<file path="src/rtl/count_ctrl.sv">
// Two-digit BCD up/down counter with a cycle prescaler and an IDLE/RUN/PAUSE/DONE control FSM.
// Each count step emits a registered one-cycle tick; done flags that the terminal value was reached.
module count_ctrl #(
    parameter int unsigned DIV  = 50000000,
    parameter logic [7:0]  TERM = 8'h59
) (
    input  logic       clk,
    input  logic       rst,
    input  logic       start,
    input  logic       pause,
    input  logic       clear,
    input  logic       up_dn,
    output logic       tick,
    output logic [3:0] digit_lo,
    output logic [3:0] digit_hi,
    output logic [1:0] state,
    output logic       done
);

    localparam int PW = (DIV > 1) ? $clog2(DIV) : 1;

    typedef enum logic [1:0] {
        IDLE   = 2'b00,
        RUN    = 2'b01,
        PAUSED = 2'b10,
        FINISH = 2'b11
    } state_t;

    state_t          cur;
    logic [PW-1:0]   presc;
    logic [7:0]      cnt;
    logic            dir;
    logic            step;
    logic            hit;
    logic [7:0]      nxt_cnt;

    function automatic logic [7:0] bcd_inc(input logic [7:0] v);
        if (v[3:0] == 4'd9)
            return {((v[7:4] == 4'd9) ? 4'd0 : v[7:4] + 4'd1), 4'd0};
        return {v[7:4], v[3:0] + 4'd1};
    endfunction

    function automatic logic [7:0] bcd_dec(input logic [7:0] v);
        if (v[3:0] == 4'd0)
            return {((v[7:4] == 4'd0) ? 4'd9 : v[7:4] - 4'd1), 4'd9};
        return {v[7:4], v[3:0] - 4'd1};
    endfunction

    // Step fires on the last prescaler phase; terminal detection looks at the post-step value.
    always_comb begin
        step    = (cur == RUN) && (presc == PW'(DIV - 1));
        nxt_cnt = dir ? bcd_inc(cnt) : bcd_dec(cnt);
        hit     = dir ? (nxt_cnt == TERM) : (nxt_cnt == 8'h00);
    end

    always_ff @(posedge clk or negedge rst) begin
        if (!rst) begin
            cur   <= IDLE;
            presc <= '0;
            cnt   <= 8'h00;
            dir   <= 1'b1;
            tick  <= 1'b0;
            done  <= 1'b0;
        end else begin
            tick <= 1'b0;
            if (clear) begin
                cur   <= IDLE;
                presc <= '0;
                cnt   <= 8'h00;
                done  <= 1'b0;
            end else begin
                unique case (cur)
                    IDLE: begin
                        if (start) begin
                            cur   <= RUN;
                            dir   <= up_dn;
                            presc <= '0;
                            cnt   <= up_dn ? 8'h00 : TERM;
                        end
                    end
                    RUN: begin
                        // A pause arriving on the step edge still takes the step first.
                        presc <= step ? '0 : presc + PW'(1);
                        if (step) begin
                            cnt  <= nxt_cnt;
                            tick <= 1'b1;
                            if (hit) begin
                                cur  <= FINISH;
                                done <= 1'b1;
                            end else if (pause) begin
                                cur <= PAUSED;
                            end
                        end else if (pause) begin
                            cur <= PAUSED;
                        end
                    end
                    PAUSED: begin
                        if (!pause && start)
                            cur <= RUN;
                    end
                    default: ;
                endcase
            end
        end
    end

    assign state    = cur;
    assign digit_lo = cnt[3:0];
    assign digit_hi = cnt[7:4];

endmodule
</file>
<file path="config.mk">
export PLATFORM = ihp-sg13g2
export DESIGN_NAME = count_ctrl
export DESIGN_NICKNAME = d
export VERILOG_FILES = /design/src/rtl/count_ctrl.sv
export SDC_FILE = /design/constraint.sdc
export NUM_CORES = 1
export LEC_CHECK = 0
export ABC_AREA = 1
export BUFFER_PORTS_ARGS = -buffer_cell sg13g2_buf_4
export CAP_MARGIN = 20
export CORE_MARGIN = 22
export CORE_UTILIZATION = 61
export CTS_BUF_LIST = sg13g2_buf_4 sg13g2_buf_8
export DETAILED_ROUTE_END_ITERATION = 7
export PLACE_DENSITY = 0.81
export SYNTH_ARGS = -nofsm -noshare
export SYNTH_HDL_FRONTEND = slang
export SYNTH_SLANG_ARGS = --single-unit
</file>
<file path="constraint.sdc">
create_clock -name clk -period 1.5 [get_ports clk]
set_input_delay 0.15 -clock clk [delete_from_list [all_inputs] [get_ports clk]]
set_output_delay 0.15 -clock clk [all_outputs]
set_load 0.005 [all_outputs]
</file>
; Yosys cells after proc, flatten, opt, wreduce, memory -nomap -nowiden
; Cells that the tools add are included.
[classes]
reduce_logical = 17
eq_ne = 9
muxes = 33
bitwise_logic = 1
n_addsub = 5
[op_table]
columns = operator, count
row1 = $mux 26, 3
row2 = $mux 8, 8
row3 = $pmux 26 s2, 1
row4 = $add 26x1->26 const B, 1
row5 = $eq 26x26->1 const B, 1
row6 = $pmux 8 s2, 1
row7 = $mux 2, 6
row8 = $reduce_and 3->1, 4
row9 = $mux 1, 10
row10 = $ne 3x3->1 const B, 3
row11 = $add 4x1->4 const B, 2
row12 = $eq 4x4->1 const B, 2
row13 = $eq 8x7->1 const B, 1
row14 = $logic_not 4->1, 2
row15 = $logic_not 8->1, 1
row16 = $mux 4, 2
row17 = $sub 4x1->4 const B, 2
row18 = $mux 7, 1
row19 = $pmux 2 s3, 1
row20 = $reduce_bool 2->1, 3
row21 = $reduce_bool 4->1, 1
row22 = $reduce_bool 3->1, 1
row23 = $eq 2x1->1 const B, 1
row24 = $eq 2x2->1 const B, 1
row25 = other kinds (5), 6
[totals]
in_bits = 6
elab_cells = 71
reg_bits = 39

; Depth between registers and ports, before layout
; Gate-level depths: netlist (run 1).
[depth]
depth_word = 11
mapped_depth = 15
ltp_nobuf = 15

; Worst setup path before layout (run 1)
; Ideal clock, no wire load.
[synth_timing]
path_kind = flip-flop to flip-flop
start = reg presc[1]
end = reg presc[24]
t_arrival_ns = 1.153
stages_incl_launch_ff = 11
setup_slack_ns = 0.217
synth_period_minus_slack_ns = 1.283
required_time_ns = 1.370
path_cell_list = dfrbpq_1 -> nand2_2 -> nor2_2 -> nand3_1 -> nor3_2 -> nand4_1 -> nor2_2 -> nand2_1 -> nand2_1 -> nand3_1 -> o21ai_1
[synth_between]
elab_chain_cells = 5
elab_cells_between_ends = 6
cone_classes = add/sub: 1 / eq/ne: 1 / mux: 3 / reduce/logical: 1
[synth_rtl]
columns = item, line_no
row1 = from (decl), 30  ; logic [PW-1:0] presc;
row2 = from (signal assigned), 83  ; presc <= step ? '0 : presc + PW'(1);
row3 = "parallel branches: the longest is 2 deep, another holds $add 26x1->26", n/a
row4 = $mux 26 (*), 83
row5 = $pmux 26 s2 (*), 72  ; unique case (cur)
row6 = $mux 26 (*), 66  ; if (clear) begin
; Every way passes the cells marked *.
; A chain may end at the register's enable or synchronous reset.

; Worst setup path in the final report (run 1)
[layout_timing]
start = reg presc[0]
end = reg presc[25]
; The elaborated chain is that of the path after synthesis.

==> results of run 1 <==
logic make-up after synthesis:
kind of cell,after synthesis,share of synthesized area [%]
and+or+nand+nor,181,34.9
DFF,39,45.3
xor gates and xnor gates,5,1.72
AOI/OAI and AO/OA,49,10.8
buffers and inverters,53,7.23
stage by stage:
step,cells,hold slack [ns]
6_report,384,0.0766
5_1_grt,384,0.0545
4_1_cts,372,0.0695
3_5_place_dp,362,0.285
3_3_place_gp,362,0.276
2_1_floorplan,327,0.203
cell type report:
cell class                 instances  area, um2
timing repair buffer              53        515
clock inverter                     1       5.44
fill                             323       1670
inverter                          47        263
clock buffer                       9        131
multi-input combinational        235       2080
sequential                        39       1930
registers in the layout, indices dropped and copies added, names as in the netlist:
name and count:
done 1, state 2, cnt 8, tick 1, dir 1, presc 26
routing by layer:
layer	GRT usage, %	vias up
Metal1	-	1195
Metal2	16.2	979
Metal3	11.7	66
Metal4	0	2
Metal5	0	-
timing repair:
item	in CTS	in global routing
endpoints found under the hold margin	0	0
resized for setup	0	33
setup buffers	0	12
endpoints found under the setup margin	0	16
power by group through the flow:
| stage | logic [mW] | registers (mW) | clock network (mW) |
|---|---|---|---|
| 2_1_floorplan | 0.297 | 1.56 | 0 |
| 3_3_place_gp | 0.454 | 1.57 | 0 |
| 3_5_place_dp | 0.456 | 1.57 | 0 |
| 4_1_cts | 0.459 | 1.56 | 0.459 |
| 5_1_grt | 0.562 | 1.58 | 0.489 |
| 6_report | 0.501 | 1.57 | 0.452 |
placed cells by master (no fill, tap or decap), drive strengths merged:
cell	instances
xor2	1
nand3	18
nand2	84
nor2	43
nor3	11
a221oi	1
nand3b	1
dfrbpq	39
xnor2	4
a21oi	19
nand2b	3
o21ai	25
and3	2
a22oi	4
nand4	7
inv	48
nor2b	12
buf	62
final timing paths:
| path | start | endpoint | cells past startpoint |
|---|---|---|---|
| setup reg to reg | presc[0] | presc[25] | 11 |
| max in group asynchronous | rst | presc[3] | 3 |
| setup / recovery | presc[0] | presc[25] | 11 |
| min in group asynchronous | rst | presc[9] | 1 |
| hold reg to reg | presc[14] | presc[14] | 2 |
| hold / removal | clear | done | 2 |
worst max-delay path: stages (launching register included):
cell	delay [ns]
dfrbpq_2	0.19
nand2_2	0.07
nor2_2	0.09
nand3_1	0.16
nor3_2	0.15
nand4_1	0.14
buf_2	0.13
nor3_2	0.12
buf_1	0.11
nand4_1	0.09
nand2_1	0.05
nor2b_1	0.03
==> results.sh, run 1 <==
export IMPL_die_x_um=127
export IMPL_synth_seq_cells=39
export IMPL_min_period_over_period_pct=96.5
export IMPL_swShare_pct=23.6
export IMPL_track_usage_pct=6.83
export IMPL_via_per_inst=5.84
export IMPL_stdcell_area_mm2=0.00492
export IMPL_worstSkewPairLatency_ns=0.22
export IMPL_grt_max_degree=9
export IMPL_core_mm2=0.00659
export IMPL_ys_top_cells_by_area="dfrbpq_1 (45%), nand2_1 (14%), nor2_1 (6.5%)"
export IMPL_rows=21
export IMPL_fin_tns_setup_ns=0
export IMPL_min_period_ns=1.45
export IMPL_wirelength_um=7780
export IMPL_drive_above_1_share_pct=18.2
export IMPL_p_int_mw=1.93
export IMPL_finalHoldViolCount=0
export IMPL_power_frac_comb_pct=19.9
export IMPL_clkPwrFrac_pct=17.9
export IMPL_highest_signal_layer="Metal5"
export IMPL_timing_fmax_ghz=0.691
export IMPL_die_y_um=127
export IMPL_antenna_found_initial=0
export IMPL_yosysUniqueCellTypes=23
export IMPL_first_global_vias=2258
export IMPL_holdBufCountCts=0
export IMPL_initial_utilization_pct=64.0
export IMPL_final_nets=391
export IMPL_wl_per_cell_um=20.3
export IMPL_syn2layout_area_growth_pct=16.7
export IMPL_synth_largest_area_cell="dfrbpq_1"
export IMPL_metal4_length_um=254
export IMPL_syn_cell_area_mm2=0.00422
export IMPL_wl_metal3_um=3730
export IMPL_worst_slew_pin_slew_ns=0.244
export IMPL_num_vias=2242
export IMPL_setup_slack_ns=0.0532
export IMPL_postRouteAntennaNets=0
export IMPL_switchingPower_mw=0.594
export IMPL_cts_buffers=9
export IMPL_slew_viol_final=0
export IMPL_slew_headroom_pct=90.3
export IMPL_syn_nets=333
export IMPL_critPathCaptureType="register"
export IMPL_ios=18
export IMPL_ys_seq_area_share_pct=45.3
export IMPL_clockRootBuffer="buf_4"
export IMPL_cp_max_fo=4
export IMPL_ys_flop_type="dfrbpq_1"
export IMPL_seqPwrFrac_pct=62.2
export IMPL_rsz0062_at_grt="yes"
export IMPL_syn_inst=327
export IMPL_grt_ovfl_total=0
export IMPL_setup_viol=0
export IMPL_io_buffers=17
export IMPL_cap_violations=0
export IMPL_diodes=0
export IMPL_drc=0
export IMPL_wl_metal2_um=3780
export IMPL_tritoncts="done"
export IMPL_yosysTopAreaCellShare_pct=45.3
export IMPL_synth_common_cells="nand2_1 (83), inv_1 (46), dfrbpq_1 (39), nor2_1 (38), o21ai_1 (25)"
export IMPL_final_setup_skew_ns=0.00450
export IMPL_power_density_mw_per_mm2=513
export IMPL_htree_num_levels=3
export IMPL_power_leakage_nw=126
export IMPL_total_power_mw=2.52
export IMPL_grt_pass1_wl_um=12600
export IMPL_clkTransAtPathRegs_ns=0.04
export IMPL_dp_hpwl_um=5970
export IMPL_placed_cell_area_mm2=0.00459
export IMPL_r2r_slack_ns=0.05
export IMPL_globalplace_congestion=0.494
export IMPL_ir_worst_vdd_mv=7.74
export IMPL_taps=0
export IMPL_startpoint_type="register"
export IMPL_critical_path_class="register to register"
export IMPL_drt_pass1_iterations=4
export IMPL_run_status="complete, no violations"
export IMPL_synth_most_common_cell="nand2_1"
export IMPL_cts_sinks=39
export IMPL_fin_util_pct=74.6
export IMPL_hold_path_class="primary input to register"
export IMPL_cp_arrival_ns=1.56
export IMPL_clockBufferDepth=2
export IMPL_drt_iter0_drc=79
export IMPL_fp_dieArea_mm2=0.0162
export IMPL_post_place_ws_ns=0.0269
export IMPL_post_synth_cell_area_avg_um2=12.9
export IMPL_synth_warnings=1
export IMPL_crit_required_ns=1.61
export IMPL_drv_fanout=0
Power figures use the tool's default switching activity.
==> run 2: changes to the inputs <==
==> config.mk (replaced) <==
export PLATFORM = ihp-sg13g2
export DESIGN_NAME = count_ctrl
export DESIGN_NICKNAME = d
export VERILOG_FILES = /design/src/rtl/count_ctrl.sv
export SDC_FILE = /design/constraint.sdc
export NUM_CORES = 1
export LEC_CHECK = 0
export ABC_AREA = 0
export BUFFER_PORTS_ARGS = -buffer_cell sg13g2_buf_4
export CAP_MARGIN = 20
export CORE_MARGIN = 22
export CORE_UTILIZATION = 62
export CTS_BUF_LIST = sg13g2_buf_4 sg13g2_buf_8
export DETAILED_ROUTE_END_ITERATION = 7
export PLACE_DENSITY = 0.82
export SLEW_MARGIN = 20
export SYNTH_ARGS = -nofsm -noshare
export SYNTH_HDL_FRONTEND = slang
export SYNTH_SLANG_ARGS = --single-unit
==> run 2 against run 1 <==
  * Maximum frequency down 0.16%
  * Clock power down 2%
  * Utilization down 0.33 points
  * Flip-flop and latch count unchanged
  * Synthesized area up 2.6%
  * Cell count down 11%
  * Critical path depth down 5
  * Wire length up 2.9%
==> results.sh, run 2 <==
export IMPL_run_status="complete, no violations"
export IMPL_cp_max_fo=5
export IMPL_critPathCaptureType="register"
export IMPL_synth_largest_area_cell="dfrbpq_1"
export IMPL_ys_seq_area_share_pct=44.2
export IMPL_grt_pass1_wl_um=12700
export IMPL_num_vias=2219
export IMPL_synth_warnings=1
export IMPL_drt_iter0_drc=130
export IMPL_metal4_length_um=506
export IMPL_regMostFlops="presc"
export IMPL_crit_chain="nand4_1 > or4_1 > nor3_2 > nand4_1 > nor4_2 > a21o_1"
export IMPL_drt_pass1_iterations=4
export IMPL_r2r_start="presc[20]"
export IMPL_critical_path_class="register to register"
export IMPL_crit_family="simple AND/OR/NAND/NOR gates"
export IMPL_critPathMaxStageDelay_ns=0.29
export IMPL_yosysUniqueCellTypes=32
export IMPL_critPathLaunch="presc[20]"
export IMPL_worst_slew_pin_slew_ns=0.271
export IMPL_dp_hpwl_um=6250
export IMPL_crit_buf_inv=0
export IMPL_rows=21
export IMPL_startpoint_type="register"
export IMPL_yosysTopAreaCellShare_pct=44.2
export IMPL_first_global_vias=2148
export IMPL_globalplace_congestion=0.498
export IMPL_wl_per_cell_um=23.4
export IMPL_grt_ovfl_total=0
export IMPL_fin_tns_setup_ns=0
export IMPL_dp_cells=328
export IMPL_wl_metal2_um=4040
export IMPL_grt_max_degree=9
export IMPL_synth_seq_cells=39
export IMPL_fp_dieArea_mm2=0.0163
export IMPL_diodes=0
export IMPL_via_per_inst=6.49
export IMPL_path_common_cell="nand4_1"
export IMPL_fin_cells=342
export IMPL_final_cell_mix="dfrbpq_1 (39), buf_1 (37), o21ai_1 (30), nor2_1 (28)"
export IMPL_slowest_stage="or4_1"
export IMPL_min_period_ns=1.45
export IMPL_slew_viol_final=0
export IMPL_holdBufCountCts=0
export IMPL_syn2layout_area_growth_pct=13.2
export IMPL_die_x_um=128
export IMPL_largest_reg_flops=26
export IMPL_synth_common_cells="dfrbpq_1 (39), o21ai_1 (30), nor2_1 (28), nand2_1 (26)"
export IMPL_cts_buffers=9
export IMPL_timing_fmax_ghz=0.690
export IMPL_tritoncts="done"
export IMPL_core_mm2=0.00659
export IMPL_taps=0
export IMPL_wl_metal3_um=3460
export IMPL_cp_arrival_ns=1.55
export IMPL_slew_headroom_pct=89.2
export IMPL_holdCritStartpoint="up_dn"
export IMPL_finalHoldViolCount=0
export IMPL_initial_utilization_pct=65.6
export IMPL_final_nets=349
export IMPL_clockRootBuffer="buf_4"
export IMPL_syn_inst=288
export IMPL_io_buffers=17
export IMPL_final_setup_skew_ns=0.00563
export IMPL_cap_violations=0
export IMPL_antenna_found_initial=0
export IMPL_ys_top_cells_by_area="dfrbpq_1 (44%), o21ai_1 (6.3%), nor2_1 (4.7%)"
export IMPL_crit_required_ns=1.60
export IMPL_synth_most_common_cell="dfrbpq_1"
export IMPL_power_leakage_nw=130
export IMPL_drive_above_1_share_pct=10.8
export IMPL_highest_signal_layer="Metal4"
export IMPL_drv_fanout=0
export IMPL_drc=0
export IMPL_clkTransAtPathRegs_ns=0.04
export IMPL_htree_num_levels=3
export IMPL_syn_cell_area_mm2=0.00433
export IMPL_worstSkewPairLatency_ns=0.22
export IMPL_wirelength_um=8010
export IMPL_postRouteAntennaNets=0
export IMPL_min_period_over_period_pct=96.6
export IMPL_cts_sinks=39
export IMPL_ys_flop_type="dfrbpq_1"
export IMPL_power_density_mw_per_mm2=444
export IMPL_track_usage_pct=7.02
export IMPL_hold_path_class="primary input to register"
export IMPL_ir_worst_vdd_mv=4.19
export IMPL_die_y_um=128
export IMPL_mostFrequentLayoutCell="dfrbpq_1"
export IMPL_post_synth_cell_area_avg_um2=15.0
export IMPL_syn_nets=294
export IMPL_ios=18
export IMPL_clockBufferDepth=2
export IMPL_setup_viol=0
[run 2: changes by cell type in the layout (fill, tap and decap cells not counted), moves of 7 or more]
cell      previous run  this run
nand2_1             73        26
nand4_1              7        15
dfrbpq_2             9         0
dfrbpq_1            30        39
nor2_2              10         1
a21o_1               0         9
inv_1               44        15
and2_1               0        10
xor2_1               1        13
nand2_2             11         0
a21oi_1             19        12
[run 2: final timing paths]
| path | end | slack, ns | depth (start not counted) |
|---|---|---|---|
| hold / removal | dir | 0.1 | 2 |
| setup / recovery | done | 0.05 | 6 |
| hold reg to reg | presc[24] | 0.32 | 1 |
| max in group asynchronous | presc[24] | 0.91 | 3 |
| min in group asynchronous | presc[0] | 0.12 | 1 |
| setup reg to reg | done | 0.05 | 6 |
[run 2: area by class of cell]
type                    instances  area, um2
inverters                      14       76.2
fillers                       311       1690
clock inverters                 1       5.44
clock buffers                   9        131
multi-input cells             222       2230
repair buffers                 57        543
flip-flops and latches         39       1910
[run 2: where the power goes]
part,switching (mW),internal (mW),total (mW)
clock network,0.221,0.221,0.443
logic,0.157,0.114,0.271
registers,0.0249,1.44,1.46
total,0.403,1.77,2.17
[run 2: logic make-up after synthesis]
family	count (synthesis)	share of synthesized area [%]
multiplexers	4	1.68
flip-flops	39	44.2
XOR/XNOR	17	5.70
buffers and inverters	27	4.74
AND/OR/NAND/NOR	142	30.1
AO/OA/AOI/OAI	59	13.7
[run 2: layer usage]
layer / vias up / track usage, %
Metal2: 968 / 17.9
Metal5: - / 0
Metal1: 1154 / -
Metal3: 97 / 10.9
Metal4: 0 / 0.206
[run 2: through the flow]
step	power [mW]	util, %	setup slack (ns)	instance area, um2	hold slack, ns
2_1_floorplan	1.64	-	0.165	4330	0.222
3_3_place_gp	1.74	71.5	0.130	4710	0.306
3_5_place_dp	1.74	71.5	0.0623	4710	0.311
4_1_cts	2.18	73.5	0.0386	4850	0.0941
5_1_grt	2.26	74.3	-0.0230	4900	0.0894
6_report	2.17	74.3	0.0510	4900	0.0969
[run 2: repair_timing]
action                     in CTS  in global routing
setup endpoints to repair       0                 16
resized for setup               0                  4
setup buffers                   0                  4
